[src/rtl/ifetch_queue.sv]
// rtl/ifetch_queue.sv - instruction fetch front end with a QDEPTH-entry FIFO toward decode
module ifetch_queue #(
    parameter logic [31:0] RESET_PC = 32'hFFFFE000,
    parameter logic [31:0] HALT_PC  = 32'h00008000,
    parameter int          QDEPTH   = 4
) (
    input  logic        sys_clk,
    input  logic        rst_n,
    input  logic        redirect,
    input  logic [31:0] redirect_addr,
    output logic        ic_req,
    output logic [31:0] ic_addr,
    input  logic        ic_done,
    input  logic [31:0] ic_ins,
    output logic        out_valid,
    input  logic        out_ready,
    output logic [31:0] out_ins,
    output logic [31:0] out_pc,
    output logic [31:0] out_next_pc,
    output logic        halted
);

    localparam int PW = $clog2(QDEPTH);
    localparam int CW = $clog2(QDEPTH) + 1;
    localparam logic [CW-1:0] DEPTH_C = CW'(QDEPTH);

    typedef enum logic [1:0] {
        S_IDLE,
        S_REQ,
        S_DROP,
        S_HALT
    } state_t;

    state_t        state_q, state_d;
    logic [31:0]   fetch_pc_q, fetch_pc_d;
    logic          ic_req_q, ic_req_d;
    logic [31:0]   ic_addr_q, ic_addr_d;
    logic          halted_q, halted_d;
    logic [PW-1:0] wr_ptr_q, wr_ptr_d;
    logic [PW-1:0] rd_ptr_q, rd_ptr_d;
    logic [CW-1:0] count_q, count_d;
    logic [31:0]   ins_mem_q [QDEPTH];
    logic [31:0]   ins_mem_d [QDEPTH];
    logic [31:0]   pc_mem_q  [QDEPTH];
    logic [31:0]   pc_mem_d  [QDEPTH];

    logic          push;
    logic          pop;
    logic [31:0]   pc_inc;
    logic [CW-1:0] count_no_push;
    logic [CW-1:0] count_with_push;

    // Issue FSM, FIFO bookkeeping and redirect override; redirect is applied last so it wins
    always_comb begin
        state_d         = state_q;
        fetch_pc_d      = fetch_pc_q;
        ic_req_d        = ic_req_q;
        ic_addr_d       = ic_addr_q;
        halted_d        = halted_q;
        push            = 1'b0;
        pop             = (count_q != '0) && out_ready && !redirect;
        pc_inc          = fetch_pc_q + 32'd4;
        count_no_push   = count_q - CW'(pop);
        count_with_push = count_q + CW'(1) - CW'(pop);

        case (state_q)
            S_IDLE: begin
                if (fetch_pc_q == HALT_PC) begin
                    state_d  = S_HALT;
                    halted_d = 1'b1;
                end else if (count_no_push < DEPTH_C) begin
                    state_d   = S_REQ;
                    ic_req_d  = 1'b1;
                    ic_addr_d = fetch_pc_q;
                end
            end
            S_REQ: begin
                if (ic_done) begin
                    push       = 1'b1;
                    fetch_pc_d = pc_inc;
                    if (pc_inc == HALT_PC) begin
                        state_d  = S_HALT;
                        ic_req_d = 1'b0;
                        halted_d = 1'b1;
                    end else if (count_with_push < DEPTH_C) begin
                        ic_addr_d = pc_inc;
                    end else begin
                        state_d  = S_IDLE;
                        ic_req_d = 1'b0;
                    end
                end
            end
            S_DROP: begin
                if (ic_done) begin
                    state_d  = S_IDLE;
                    ic_req_d = 1'b0;
                end
            end
            S_HALT: begin
                state_d = S_HALT;
            end
            default: begin
                state_d  = S_IDLE;
                ic_req_d = 1'b0;
            end
        endcase

        // A cache request already on the bus must still complete, so it is parked in DROP
        if (redirect) begin
            push       = 1'b0;
            fetch_pc_d = redirect_addr;
            halted_d   = 1'b0;
            ic_addr_d  = ic_addr_q;
            if ((state_q == S_REQ || state_q == S_DROP) && !ic_done) begin
                state_d  = S_DROP;
                ic_req_d = 1'b1;
            end else begin
                state_d  = S_IDLE;
                ic_req_d = 1'b0;
            end
        end

        wr_ptr_d = wr_ptr_q;
        rd_ptr_d = rd_ptr_q;
        count_d  = count_q;
        if (redirect) begin
            wr_ptr_d = '0;
            rd_ptr_d = '0;
            count_d  = '0;
        end else begin
            if (push) begin
                wr_ptr_d = wr_ptr_q + PW'(1);
            end
            if (pop) begin
                rd_ptr_d = rd_ptr_q + PW'(1);
            end
            count_d = count_q + CW'(push) - CW'(pop);
        end

        ins_mem_d = ins_mem_q;
        pc_mem_d  = pc_mem_q;
        if (push) begin
            ins_mem_d[wr_ptr_q] = ic_ins;
            pc_mem_d[wr_ptr_q]  = ic_addr_q;
        end
    end

    // Control state with synchronous active-low reset; any in-flight response is forgotten
    always_ff @(posedge sys_clk) begin
        if (!rst_n) begin
            state_q    <= S_IDLE;
            fetch_pc_q <= RESET_PC;
            ic_req_q   <= 1'b0;
            ic_addr_q  <= RESET_PC;
            halted_q   <= 1'b0;
            wr_ptr_q   <= '0;
            rd_ptr_q   <= '0;
            count_q    <= '0;
        end else begin
            state_q    <= state_d;
            fetch_pc_q <= fetch_pc_d;
            ic_req_q   <= ic_req_d;
            ic_addr_q  <= ic_addr_d;
            halted_q   <= halted_d;
            wr_ptr_q   <= wr_ptr_d;
            rd_ptr_q   <= rd_ptr_d;
            count_q    <= count_d;
        end
    end

    // FIFO storage; entries are only observable through count, so they carry no reset
    always_ff @(posedge sys_clk) begin
        ins_mem_q <= ins_mem_d;
        pc_mem_q  <= pc_mem_d;
    end

    assign ic_req      = ic_req_q;
    assign ic_addr     = ic_addr_q;
    assign halted      = halted_q;
    assign out_valid   = (count_q != '0);
    assign out_ins     = out_valid ? ins_mem_q[rd_ptr_q] : 32'd0;
    assign out_pc      = out_valid ? pc_mem_q[rd_ptr_q] : 32'd0;
    assign out_next_pc = out_valid ? (pc_mem_q[rd_ptr_q] + 32'd4) : 32'd0;

endmodule

[config.mk]
export PLATFORM = asap7
export DESIGN_NAME = ifetch_queue
export DESIGN_NICKNAME = d
export VERILOG_FILES = /design/src/rtl/ifetch_queue.sv
export SDC_FILE = /design/constraint.sdc
export NUM_CORES = 1
export LEC_CHECK = 0
export BUFFER_PORTS_ARGS = -buffer_cell BUFx2_ASAP7_75t_R
export CAP_MARGIN = 5
export CORE_AREA = 1.2 1.2 17.7 30.2
export CORNER = WC
export CTS_CLUSTER_DIAMETER = 50
export DETAILED_ROUTE_END_ITERATION = 16
export DIE_AREA = 0 0 18.9 31.4
export GPL_TIMING_DRIVEN = 1
export HOLD_SLACK_MARGIN = 8.0
export PLACE_DENSITY = 0.89
export SLEW_MARGIN = 20
export SYNTH_ARGS = -nofsm -noshare
export SYNTH_HDL_FRONTEND = slang
export SYNTH_SLANG_ARGS = --single-unit
[constraint.sdc]
# times in ps, capacitances in fF
create_clock -name sys_clk -period 650 [get_ports sys_clk]
set_input_delay 32.5 -clock sys_clk [delete_from_list [all_inputs] [get_ports sys_clk]]
set_output_delay 32.5 -clock sys_clk [all_outputs]
set_load 0.5 [all_outputs]
# Word level (Yosys, flattened, before mapping)
# Cells that the tools add are included.
# word_totals
regBits	331
in_bits	69
wordCells	118
# classes
addsub	9
order_cmp	5
n_eq_ne	18
n_mux	47
n_bitwise	4
n_reduce_logical	19
# op_table
cell	count
32-bit two-way mux	16
128-bit bitwise mux	2
32-bit binary-select mux with 2-bit select	2
32-bit by 3-bit adder with 32-bit output, second input constant	2
32-bit demux with 2-bit select	1
32-bit by 16-bit == test with 1-bit output, second input constant	2
32-bit one-hot mux with 2 select lines	1
2-bit two-way mux	8
1-bit two-way mux	14
2-bit != test, second input constant	7
3-bit != test, second input constant	4
3-bit by 1-bit subtractor with 3-bit output	3
4-bit != test, second input constant	2
2-bit one-hot mux with 4 select lines	1
4-bit AND reduction	2
7-bit AND reduction	1
3-bit greater-or-equal comparator, second input constant	2
3-bit < comparator, second input constant	2
2-bit NOT with 3-bit output	2
6-bit AND reduction	1
2-bit nonzero test	3
2-bit by 1-bit adder with 2-bit output, second input constant	2
2-bit == test, second input constant	2
1-bit logical AND	4
14 further kinds	16

# Longest topological paths before layout
# Gate-level depths: netlist of the first run.
# depth
ltp_word	10
mapped_depth	14
depth_no_buf	10

# Least setup slack after synthesis of the first run
# OpenSTA, ideal clock, no wires.
# synth_path
kind	register to register
from	register fetch_pc_q[17]
to	register ic_addr_q[8] (netlist: ic_addr[8])
setup_ps	27.3
arrival_time_ps	692.0
setup_slack_ps	-69.3
stages_incl_launch_ff	12
path_buffers	3
cell_sequence	DFFHQNx1 -> BUFx6f -> OR4x1 -> OR5x1 -> OR4x1 -> XNOR2x1 -> OA211x2 -> AND5x2 -> AOI21x1 -> BUFx3 -> OA211x2 -> BUFx3
# synth_between
elab_chain_len	4
word_cells_on_any_way	6
cone_classes	add/sub: 1; eq/ne: 4; reduce/logical: 1
# synth_rtl
item	line	rtl
start, declared	35	logic [31:0] fetch_pc_q, fetch_pc_d;
start signal, assigned	161	fetch_pc_q <= fetch_pc_d;
32-bit by 3-bit adder with 32-bit output	62	pc_inc = fetch_pc_q + 32'd4;
32-bit by 16-bit == test with 1-bit output	81	if (pc_inc == HALT_PC) begin
2-bit != test (no line)	n/a	
7-bit AND reduction (no line) (*)	n/a	
end signal, assigned	163	ic_addr_q <= ic_addr_d;
end, declared	37	logic [31:0] ic_addr_q, ic_addr_d;
# Mark *: on every way between the ends. The rest lies on a longest branch, timed or not.
# A chain may end at the register's enable or synchronous reset.

# Worst setup path in the final report of the first run
# layout_path
from	register rd_ptr_q[0]
to	output port out_next_pc[31]
# layout_between
elab_chain_len	6
# layout_rtl
item	line	rtl
start, declared	40	logic [PW-1:0] rd_ptr_q, rd_ptr_d;
start signal, assigned	166	rd_ptr_q <= rd_ptr_d;
2-bit NOT with 3-bit output (implied by the code)	183	assign out_next_pc = out_valid ? (pc_mem_q[rd_ptr_q] + 32'd4) : 32'd0;
32-bit binary-select mux with 2-bit select	183	
32-bit two-way mux (implied by the code) (2 in series)	183	
32-bit by 3-bit adder with 32-bit output	183	
32-bit two-way mux	183	
end, declared	19	output logic [31:0] out_next_pc,
# No other way between the ends. The select of a mux whose other input is x is not followed.

==> out/metrics.cfg, run 1 <==
[detailed_routing]
m2Wirelength_mm = 1.924
dr_total_vias = 19970
detail-route-antenna-nets = 0
drt-initial-drc-count = 484
wl_m3_mm = 3.328
m4_length_um = 717
drt_wl_total_mm = 6.112
drc = 0
vias_per_cell = 7.299
avgRoutedWirePerCell_um = 2.234
drtPass1Iterations = 4

[final_layout]
area_growth_pct = 19.85
drive_gt1_share_pct = 50.36
diodes = 0
fin_util_pct = 64.78
final_nets = 2583
final_area_um2 = 304.4

[yosys]
ys_ff_latch = 331
syn_avg_cell_area_um2 = 0.1226
synth_largest_area_cell = DFFHQNx1
yosys.area.top_type_share_pct = 38.01
ys_types = 35
netlist_area_um2 = 253.9
synth-seq-area-share_pct = 38.01
yosys_warnings = 1
ys.flop_type = DFFHQNx1
synth.top_cells.by_area = DFFHQNx1 38%, NAND2x1 8.4%, OA211x2 7.2%
synthesis.nets = 2141
async_reset_ff_share_pct = 0
synthCells = 2071

[global_route]
grt_pass1_wl_mm = 9.452
grt_max_degree = 89
overflow = 0
grt_pass1_vias = 18760
grt_usage_pct = 11.85

[power]
p_sw_uw = 472.6
p_per_area_nw_per_um2 = 5266
total_power_uw = 1603
clock_power_share_pct = 20.6
intPower_uw = 1126
sw_frac_of_total_pct = 29.49
p_seq_share_pct = 42.7
p_comb_share_pct = 36.6
peakVddDrop_v = 0.005018
leakage_uw = 4.429

[min_path]
hp-class = in2reg
min_to = fetch_pc_q[29]
hold_start = redirect_addr[29]
whs_path_depth = 6

[worst_setup_path]
worst_ep_arrival_time_ps = 746
cp.required_ps = 618
crit_fanout = 26
ff2ff_path_depth = 11
path_class = reg2out
cp-end-kind = output port
worstReg2RegStart = fetch_pc_q[17]
r2r-end = ic_addr[9]
crit_path_start_kind = flop
reg2reg_slack_ps = -48

[timing]
fin_crit_ps = 778.4
slew_headroom_pct = 2.503
grt_setup_unrepaired = true
setup_viol = 69
worst_pin_slew_ps = 312.0
worst_slack_ps = -128.4
maxSlewViolCount = 0
finalCritPeriodShare_pct = 119.8
max_freq_mhz = 1285
fin_skew_ps = 11.57
hold_violations = 0

[floorplanning]
die_y_um = 31.40
die_w_um = 18.90
rows = 106
core_area_um2 = 469.8
initial_core_util_pct = 54.05
die-area_um2 = 593.5
ioPinCount = 200

[placement]
hpwl_mm = 4.014
port_buffers = 199
placed_cell_area_um2 = 274.1
place_ws_ps = -25.47
gp_congestion = 0.5597

[run]
maxCapViolCount = 0

[clock_network]
max-clock-path-buffers = 3
clk_latency_ps = 125
cts.sinks = 331
htree_num_levels = 1
clk_pin_slew_ps = 25
tritoncts = done
cts_made_buffers = 18
root_buffer = BUFx8

[outcome]
outcome = finished, violations left
violations = setup timing

==> placed cells by master, fill, tap and decap left out, types with 6 or more instances in the layout <==
cell	Yosys	final
BUFx2	161	520
DFFHQNx1	331	328
NAND2x1	244	238
AO21x1	196	195
OA21x2	178	178
INVx1	178	174
OA211x2	156	156
AND2x2	154	140
OR3x1	83	83
NOR2x1	84	83
OR2x2	68	68
AND3x1	54	51
OAI21x1	43	43
BUFx3	11	43
XNOR2x2	36	36
BUFx6f	4	24
XOR2x2	20	20
OR4x1	18	18
BUFx16f	0	18
AND2x4	0	14
AND4x1	12	12
AOI21x1	7	7
NAND2x2	0	6
==> critical path, cell delays in order, from the launching register on <==
cell	delay [ps]
DFFHQNx3	120
BUFx6f	42
BUFx12f	33
BUFx16f	45
NAND2x1	23
OA211x2	41
AO21x1	28
AND2x2	36
AND3x1	42
AND3x4	45
AND4x1	52
XOR2x2	44
AND2x2	29
BUFx3	26
==> routing by layer <==
| metal | track usage, % | up-vias | part of all wire [%] |
|---|---|---|---|
| M5 | 2.236 | 0 | 2.3 |
| M3 | 27.50 | 1424 | 54 |
| M4 | 2.469 | 133 | 12 |
| M2 | 24.51 | 10670 | 31 |
| M1 | - | 7745 | - |
| M7 | 0 | - | 0 |
| M6 | 0 | 0 | 0 |
==> stage by stage <==
| stage | setup TNS (ps) | hold slack, ps | std cells |
|---|---|---|---|
| 5_1_grt | -3990 | 10.47 | 2736 |
| 6_report | -3319 | 12.27 | 2736 |
| 4_1_cts | -2770 | 8.784 | 2732 |
| 2_1_floorplan | -1323 | 45.23 | 2071 |
| 3_5_place_dp | -480.4 | 74.64 | 2458 |
| 3_3_place_gp | -245.2 | 73.49 | 2458 |
==> state kept, by name (all words and copies together), names as in the netlist, 2 cells and up <==
signal      flops
ins_mem_q     128
pc_mem_q      128
fetch_pc_q     32
ic_addr        32
count_q         3
rd_ptr_q        2
state_q         2
wr_ptr_q        2
==> how the worst max path moves through the flow <==
stage | start | end | cells past startpoint
after detailed placement | fetch_pc_q[8] | ic_addr[28] | 11
after CTS | rd_ptr_q[0] | out_next_pc[31] | 12
after global routing | rd_ptr_q[0] | out_next_pc[31] | 13
after global placement | fetch_pc_q[8] | ic_addr[31] | 11
after floorplan | fetch_pc_q[2] | ic_addr[8] | 12
final | rd_ptr_q[0] | out_next_pc[31] | 13
==> power by group through the flow <==
stage	clock [uW]	sequential, uW	combinational [uW]
6_report	331	685	587
5_1_grt	344	689	611
4_1_cts	331	684	568
3_5_place_dp	0	700	514
3_3_place_gp	0	698	506
2_1_floorplan	0	694	423
==> layout make-up <==
| cell class | instances | area [um2] |
|---|---|---|
| timing repair buffer | 599 | 47.69 |
| multi-input combinational | 1385 | 138.4 |
| sequential | 331 | 96.58 |
| clock buffer | 25 | 6.532 |
| inverter | 178 | 8.136 |
| tap | 212 | 6.182 |
| fill | 1978 | 165.5 |
| clock inverter | 6 | 0.8165 |
==> cell families after synthesis <==
kind of cell	count (synthesis)	share of synthesized area, %
compound gates	590	23.97
xor+xnor	58	3.675
fa+ha+maj	1	0.08038
buf+inv	355	8.342
flops	331	38.01
simple gates	736	25.92
==> timing repair <==
action,CTS,global route
pin swaps,44,46
setup buffers,27,8
hold buffers,208,0
setup endpoints to repair,50,71
cloned,8,2
resized for setup,63,41
hold endpoints to repair,174,0
==> synthesized netlist by cell type (all sizes together), types with 2 or more instances <==
library cell    n
AOI211          3
OR5             2
OA211         156
OAI21          43
OA22            2
DFFHQN        331
OA21          178
NAND3           2
OA222           2
INV           178
OR2            68
OR4            18
OR3            84
AO21          196
XNOR2          38
AND3           54
BUF           177
NAND2         244
NOR3            4
AND2          154
AOI21           7
AND4           12
NOR2           85
AND5            9
AO32            2
XOR2           20
(Power assumes the default switching activity.)
==> run 2, diff against run 1 <==
--- a/config.mk
+++ b/config.mk
@@ -6,14 +6,14 @@
 export NUM_CORES = 1
 export LEC_CHECK = 0
-export BUFFER_PORTS_ARGS = -buffer_cell BUFx2_ASAP7_75t_R
 export CAP_MARGIN = 5
-export CORE_AREA = 1.2 1.2 17.7 30.2
+export CORE_AREA = 1.2 1.2 23.3 40
 export CORNER = WC
 export CTS_CLUSTER_DIAMETER = 50
 export DETAILED_ROUTE_END_ITERATION = 16
-export DIE_AREA = 0 0 18.9 31.4
+export DIE_AREA = 0 0 24.5 41.2
+export DONT_BUFFER_PORTS = 1
 export GPL_TIMING_DRIVEN = 1
 export HOLD_SLACK_MARGIN = 8.0
-export PLACE_DENSITY = 0.89
+export PLACE_DENSITY = 0.58
 export SLEW_MARGIN = 20
 export SYNTH_ARGS = -nofsm -noshare
==> constraint.sdc (replaced) <==
# times in ps, capacitances in fF
create_clock -name sys_clk -period 650 [get_ports sys_clk]
set_input_delay 97.5 -clock sys_clk [delete_from_list [all_inputs] [get_ports sys_clk]]
set_output_delay 97.5 -clock sys_clk [all_outputs]
set_load 0.5 [all_outputs]
==> out/metrics.cfg, run 2 (synthesis results as in run 1) <==
[timing]
setup_viol = 65  ; -5.8%
worst_pin_slew_ps = 240.4  ; -71.59 ps
grt_setup_unrepaired = true
maxSlewViolCount = 0  ; unchanged
max_freq_mhz = 1217  ; -5.3%
worst_slack_ps = -171.8  ; -43.45 ps
finalCritPeriodShare_pct = 126.4  ; +6.7 points
fin_crit_ps = 821.8  ; +43.45 ps
hold_violations = 0  ; unchanged
fin_skew_ps = 13.04  ; +1.470 ps
slew_headroom_pct = 24.87  ; +22 points

[final_layout]
fillCellCount = 3882  ; +96%
area_growth_pct = 15.22
regArea_um2 = 96.59  ; about the same
final_common_cell = DFFHQNx1
fin_util_pct = 34.40  ; -30 points
reg_top3 = ins_mem_q x128, pc_mem_q x128
layout_common_cells = 328 x DFFHQNx1, 263 x BUFx2, 238 x NAND2x1
multiInputGateArea_um2 = 138.5  ; about the same
final_nets = 2344  ; -9.3%
diodes = 0  ; unchanged
finalNonFillerCells = 2573  ; -6.0%
drive_gt1_share_pct = 45.30  ; -5.1 points

[placement]
gp_congestion = 0.5382  ; -3.8%
port_buffers = 0  ; -100%
place_ws_ps = -34.25  ; -8.787 ps
placedCellCount = 2345  ; -4.6%
hpwl_mm = 4.564  ; +14%

[outcome]
outcome = finished, violations left
violations = setup timing

[worst_setup_path]
crit_cells = 12  ; -1
path_delay_family = simple AND/OR/NAND/NOR gates
crit_slowest_cell = DFFHQNx3
cp.required_ps = 553  ; -65 ps
reg2reg_slack_ps = -38  ; +11 ps
path_class = reg2out
worst_ep_arrival_time_ps = 724  ; -22 ps
critPathBufInv = 3  ; -1
crit_path_start_kind = flop
max_stage_delay_ps = 124  ; +4 ps
cp-end-kind = output port
cp_cell_sequence = BUFx6f, BUFx12f, NAND2x1, OA211x2, OA222x2, AND5x2, AND2x4, BUFx6f, AND3x1, AND2x2, XOR2x2, AND2x4
crit_fanout = 6  ; -77%
ff2ff_path_depth = 11  ; unchanged

[global_route]
overflow = 0  ; unchanged
grt_max_degree = 73  ; -18%
grt_pass1_vias = 17190  ; -8.4%
grt_usage_pct = 7.516  ; -4.3 points
grt_pass1_wl_mm = 9.679  ; +2.4%

[detailed_routing]
drt-initial-drc-count = 319  ; -34%
m4_length_um = 596  ; -17%
avgRoutedWirePerCell_um = 2.554  ; +14%
vias_per_cell = 7.182  ; -1.6%
detail-route-antenna-nets = 0  ; unchanged
drc = 0  ; unchanged
drtPass1Iterations = 3  ; -1
dr_total_vias = 18480  ; -7.5%
m2Wirelength_mm = 2.508  ; +30%
wl_m3_mm = 3.353  ; +0.75%
drt_wl_total_mm = 6.571  ; +7.5%

[clock_network]
root_buffer = BUFx8
tritoncts = done
cts_made_buffers = 19  ; +1
clk_latency_ps = 132  ; +7 ps
clk_pin_slew_ps = 25  ; about the same
htree_num_levels = 1  ; unchanged
cts.sinks = 331  ; unchanged
max-clock-path-buffers = 3  ; unchanged

[power]
total_power_uw = 1638  ; +2.2%
peakVddDrop_v = 0.004169  ; -17%
p_per_area_nw_per_um2 = 5600  ; +6.3%
leakage_uw = 4.231  ; -4.5%

[min_path]
whs_path_depth = 4  ; -2
hp-class = in2reg

[floorplanning]
die_w_um = 24.50  ; +30%
die-area_um2 = 1009  ; +70%
rows = 143  ; +35%
initial_core_util_pct = 29.85  ; -24 points
ioPinCount = 200  ; unchanged
core_area_um2 = 850.7  ; +81%
die_y_um = 41.20  ; +31%

[run]
maxCapViolCount = 0  ; unchanged

-- run 2: layer usage --
layer	track usage (%)	part of all wire, %	vias up
M7	0	0	-
M6	0	0	0
M5	1.261	1.7	0
M4	2.168	9.1	80
M3	16.10	51	846
M2	16.75	38	10280
M1	-	-	7271
-- run 2: timing repair --
item | in CTS | in global routing
setup buffers | 21 | 24
gates cloned | 8 | 5
endpoints found under the setup margin | 74 | 87
pin swaps | 28 | 43
hold endpoints to repair | 193 | 8
hold buffers | 133 | 8
-- run 2: worst register-to-register path, stage delays in order (launching register included) --
cell	delay, ps
DFFHQNx1	80
OR4x1	74
BUFx3	37
OR3x1	60
OR4x1	67
XNOR2x2	48
AND4x1	48
AND5x2	64
AOI21x1	46
BUFx3	56
OA211x2	59
OAI21x1	19
-- run 2: report_power, final --
group	total, uW	switching (uW)	internal, uW
registers	684	55.5	628
clock network	390	173	217
logic	564	247	314
-- run 2: area by class of cell --
type,count,share of cell area (%)
multi-input combinational,1386,47.33
sequential,331,33.01
timing repair buffer,358,10.99
tap,286,2.850
clock buffer,28,2.825
inverter,178,2.721
clock inverter,6,0.2691
-- run 2: worst paths after layout --
check	from	end
worst min-delay path	redirect_addr[24]	fetch_pc_q[24]
worst max-delay path	rd_ptr_q[0]	out_next_pc[18]
worst min register to register	ic_addr[10]	ic_addr[10]
worst max register to register	fetch_pc_q[8]	ic_addr[16]
-- run 2: stage by stage --
| step | setup TNS [ps] | hold slack [ps] | instance area [um2] |
|---|---|---|---|
| 6_report | -4296 | 16.30 | 292.6 |
| 4_1_cts | -3742 | 8.042 | 287.9 |
| 3_5_place_dp | -728.3 | 84.93 | 263.5 |
| 3_3_place_gp | -501.1 | 85.64 | 263.1 |
| 5_1_grt | -5442 | 9.075 | 292.6 |
| 2_1_floorplan | -1329 | 82.47 | 254.7 |
==> run 3, diff against run 2 <==
Settings changed: CTS_BUF_LIST set to BUFx4_ASAP7_75t_R BUFx8_ASAP7_75t_R.
==> out/metrics.cfg, run 3 (synthesis results as in run 1) <==
[final_layout]
diodes = 0  ; unchanged
finalNonFillerCells = 2578  ; +0.19%
layout_common_cells = 328 x DFFHQNx1, 234 x NAND2x1, 229 x BUFx2
final_nets = 2333  ; -0.47%
drive_gt1_share_pct = 45.51  ; +0.21 points
fin_util_pct = 34.34  ; -0.058 points
reg_top3 = ins_mem_q x128, pc_mem_q x128
area_growth_pct = 15.03
final_common_cell = DFFHQNx1
fillCellCount = 3884  ; +0.052%

[worst_setup_path]
crit_fanout = 6  ; unchanged
cp_cell_sequence = BUFx6f, BUFx12f, NAND2x1, OA211x2, OA222x2, AND5x2, AND2x4, BUFx6f, AND3x1, AND2x2, XOR2x2, AND2x4
cp-end-kind = output port
crit_slowest_cell = DFFHQNx3
path_delay_family = simple AND/OR/NAND/NOR gates
worst_ep_arrival_time_ps = 714  ; -11 ps
max_stage_delay_ps = 122  ; -2 ps
crit_path_start_kind = flop
path_class = reg2out
critPathBufInv = 3  ; unchanged
cp.required_ps = 553  ; about the same

[clock_network]
max-clock-path-buffers = 3  ; unchanged
cts.sinks = 331  ; unchanged
clk_pin_slew_ps = 22  ; -3 ps
htree_num_levels = 2  ; +1
cts_made_buffers = 40  ; +21
root_buffer = BUFx8
tritoncts = done
clk_latency_ps = 122  ; -10 ps

[power]
sw_frac_of_total_pct = 28.52  ; -0.46 points
p_seq_share_pct = 41.4  ; -0.4 points
leakage_uw = 4.206  ; -0.59%
clock_power_share_pct = 24.7  ; +0.9 points
p_comb_share_pct = 33.9  ; -0.5 points
p_sw_uw = 472.1  ; -0.60%
intPower_uw = 1179  ; +1.7%
peakVddDrop_v = 0.003167  ; -24%
p_per_area_nw_per_um2 = 5666  ; +1.2%

[timing]
setup_viol = 63  ; -3.1%
fin_skew_ps = 7.989  ; -5.047 ps
hold_slack_ps = 17.57  ; +1.273 ps
worst_slack_ps = -161.3  ; +10.59 ps
hold_violations = 0  ; unchanged
grt_setup_unrepaired = true
slew_headroom_pct = 21.60  ; -3.3 points
worst_pin_slew_ps = 250.9  ; +10.46 ps
finalCritPeriodShare_pct = 124.8  ; -1.6 points
max_freq_mhz = 1233  ; +1.3%
maxSlewViolCount = 0  ; unchanged
fin_crit_ps = 811.3  ; -10.59 ps

[floorplanning]
die-area_um2 = 1009  ; unchanged
rows = 143  ; unchanged
die_y_um = 41.20  ; unchanged
core_area_um2 = 850.7  ; unchanged
initial_core_util_pct = 29.85  ; unchanged
die_w_um = 24.50  ; unchanged
ioPinCount = 200  ; unchanged

[outcome]
outcome = finished, violations left
violations = setup timing

[detailed_routing]
top_layer_used = M5
dr_total_vias = 18540  ; +0.35%
drt_wl_total_mm = 6.662  ; +1.4%
vias_per_cell = 7.193  ; +0.16%
drt-initial-drc-count = 309  ; -3.1%
detail-route-antenna-nets = 0  ; unchanged
drc = 0  ; unchanged
avgRoutedWirePerCell_um = 2.584  ; +1.2%
drtPass1Iterations = 4  ; +1
m2Wirelength_mm = 2.507  ; about the same
m4_length_um = 619  ; +3.9%
wl_m3_mm = 3.383  ; +0.89%

[global_route]
grt_max_degree = 70  ; -4.1%
grt_pass1_wl_mm = 9.750  ; +0.73%
grt_pass1_vias = 17010  ; -1.0%
overflow = 0  ; unchanged
grt_usage_pct = 7.641  ; +0.13 points

[placement]
placedCellCount = 2345  ; unchanged
place_ws_ps = -34.25  ; unchanged
gp_congestion = 0.5382  ; unchanged
hpwl_mm = 4.564  ; unchanged
port_buffers = 0  ; unchanged

[run]
maxCapViolCount = 0  ; unchanged

[min_path]
hp-class = in2reg

## run 3: through the flow
| step | power (uW) | setup TNS, ps | cell area, um2 |
|---|---|---|---|
| after floorplan | 1121 | -1329 | 254.7 |
| after global placement | 1201 | -501.1 | 263.1 |
| after detailed placement | 1206 | -728.3 | 263.5 |
| after CTS | 1634 | -3390 | 284.7 |
| after global routing | 1712 | -5064 | 292.1 |
| final | 1655 | -3835 | 292.1 |
## run 3: layout make-up
cell class,instances,area [um2],share of cell area (%)
clock buffers,67,10.41,3.564
clock inverters,4,0.2916,0.09983
inverters,178,7.961,2.725
multi-input cells,1386,138.3,47.36
flip-flops and latches,331,96.59,33.07
well taps,286,8.340,2.855
repair buffers,326,30.17,10.33
## run 3: timing repair
action | CTS | global route
hold endpoints to repair | 178 | 37
hold buffers | 83 | 24
cloned | 7 | 8
setup buffers | 17 | 25
pin swaps | 27 | 32
setup endpoints to repair | 64 | 75
## run 3: worst paths after layout
path,endpoint,from,slack [ps],cells past startpoint
worst max-delay path,out_next_pc[18],rd_ptr_q[0],-161,12
worst max register to register,ic_addr[7],fetch_pc_q[17],-35,11
worst min register to register,ic_addr[10],ic_addr[10],86,1
worst min-delay path,ins_mem_q[111],ic_ins[15],18,2
## run 3: power by group through the flow
stage	clock network, uW	registers, uW	logic, uW
2_1_floorplan	0	694	427
3_3_place_gp	0	701	500
3_5_place_dp	0	701	505
4_1_cts	414	685	534
5_1_grt	431	690	591
6_report	409	685	561
## run 3: per-layer routing
| metal | GRT usage, % | vias to the layer above |
|---|---|---|
| M1 | - | 7265 |
| M7 | 0 | - |
| M6 | 0 | 0 |
| M3 | 16.15 | 851 |
| M2 | 16.80 | 10310 |
| M4 | 2.434 | 116 |
| M5 | 1.613 | 0 |
## run 3: worst register-to-register path, stage by stage (launching register included)
cell and delay, ps:
DFFHQNx1 95, OR4x1 69, OR5x1 67, OR4x1 80, XNOR2x1 42, OA211x2 58
AND5x2 49, BUFx3 30, AO21x2 55, BUFx6f 41, OR2x2 39, OA211x2 51
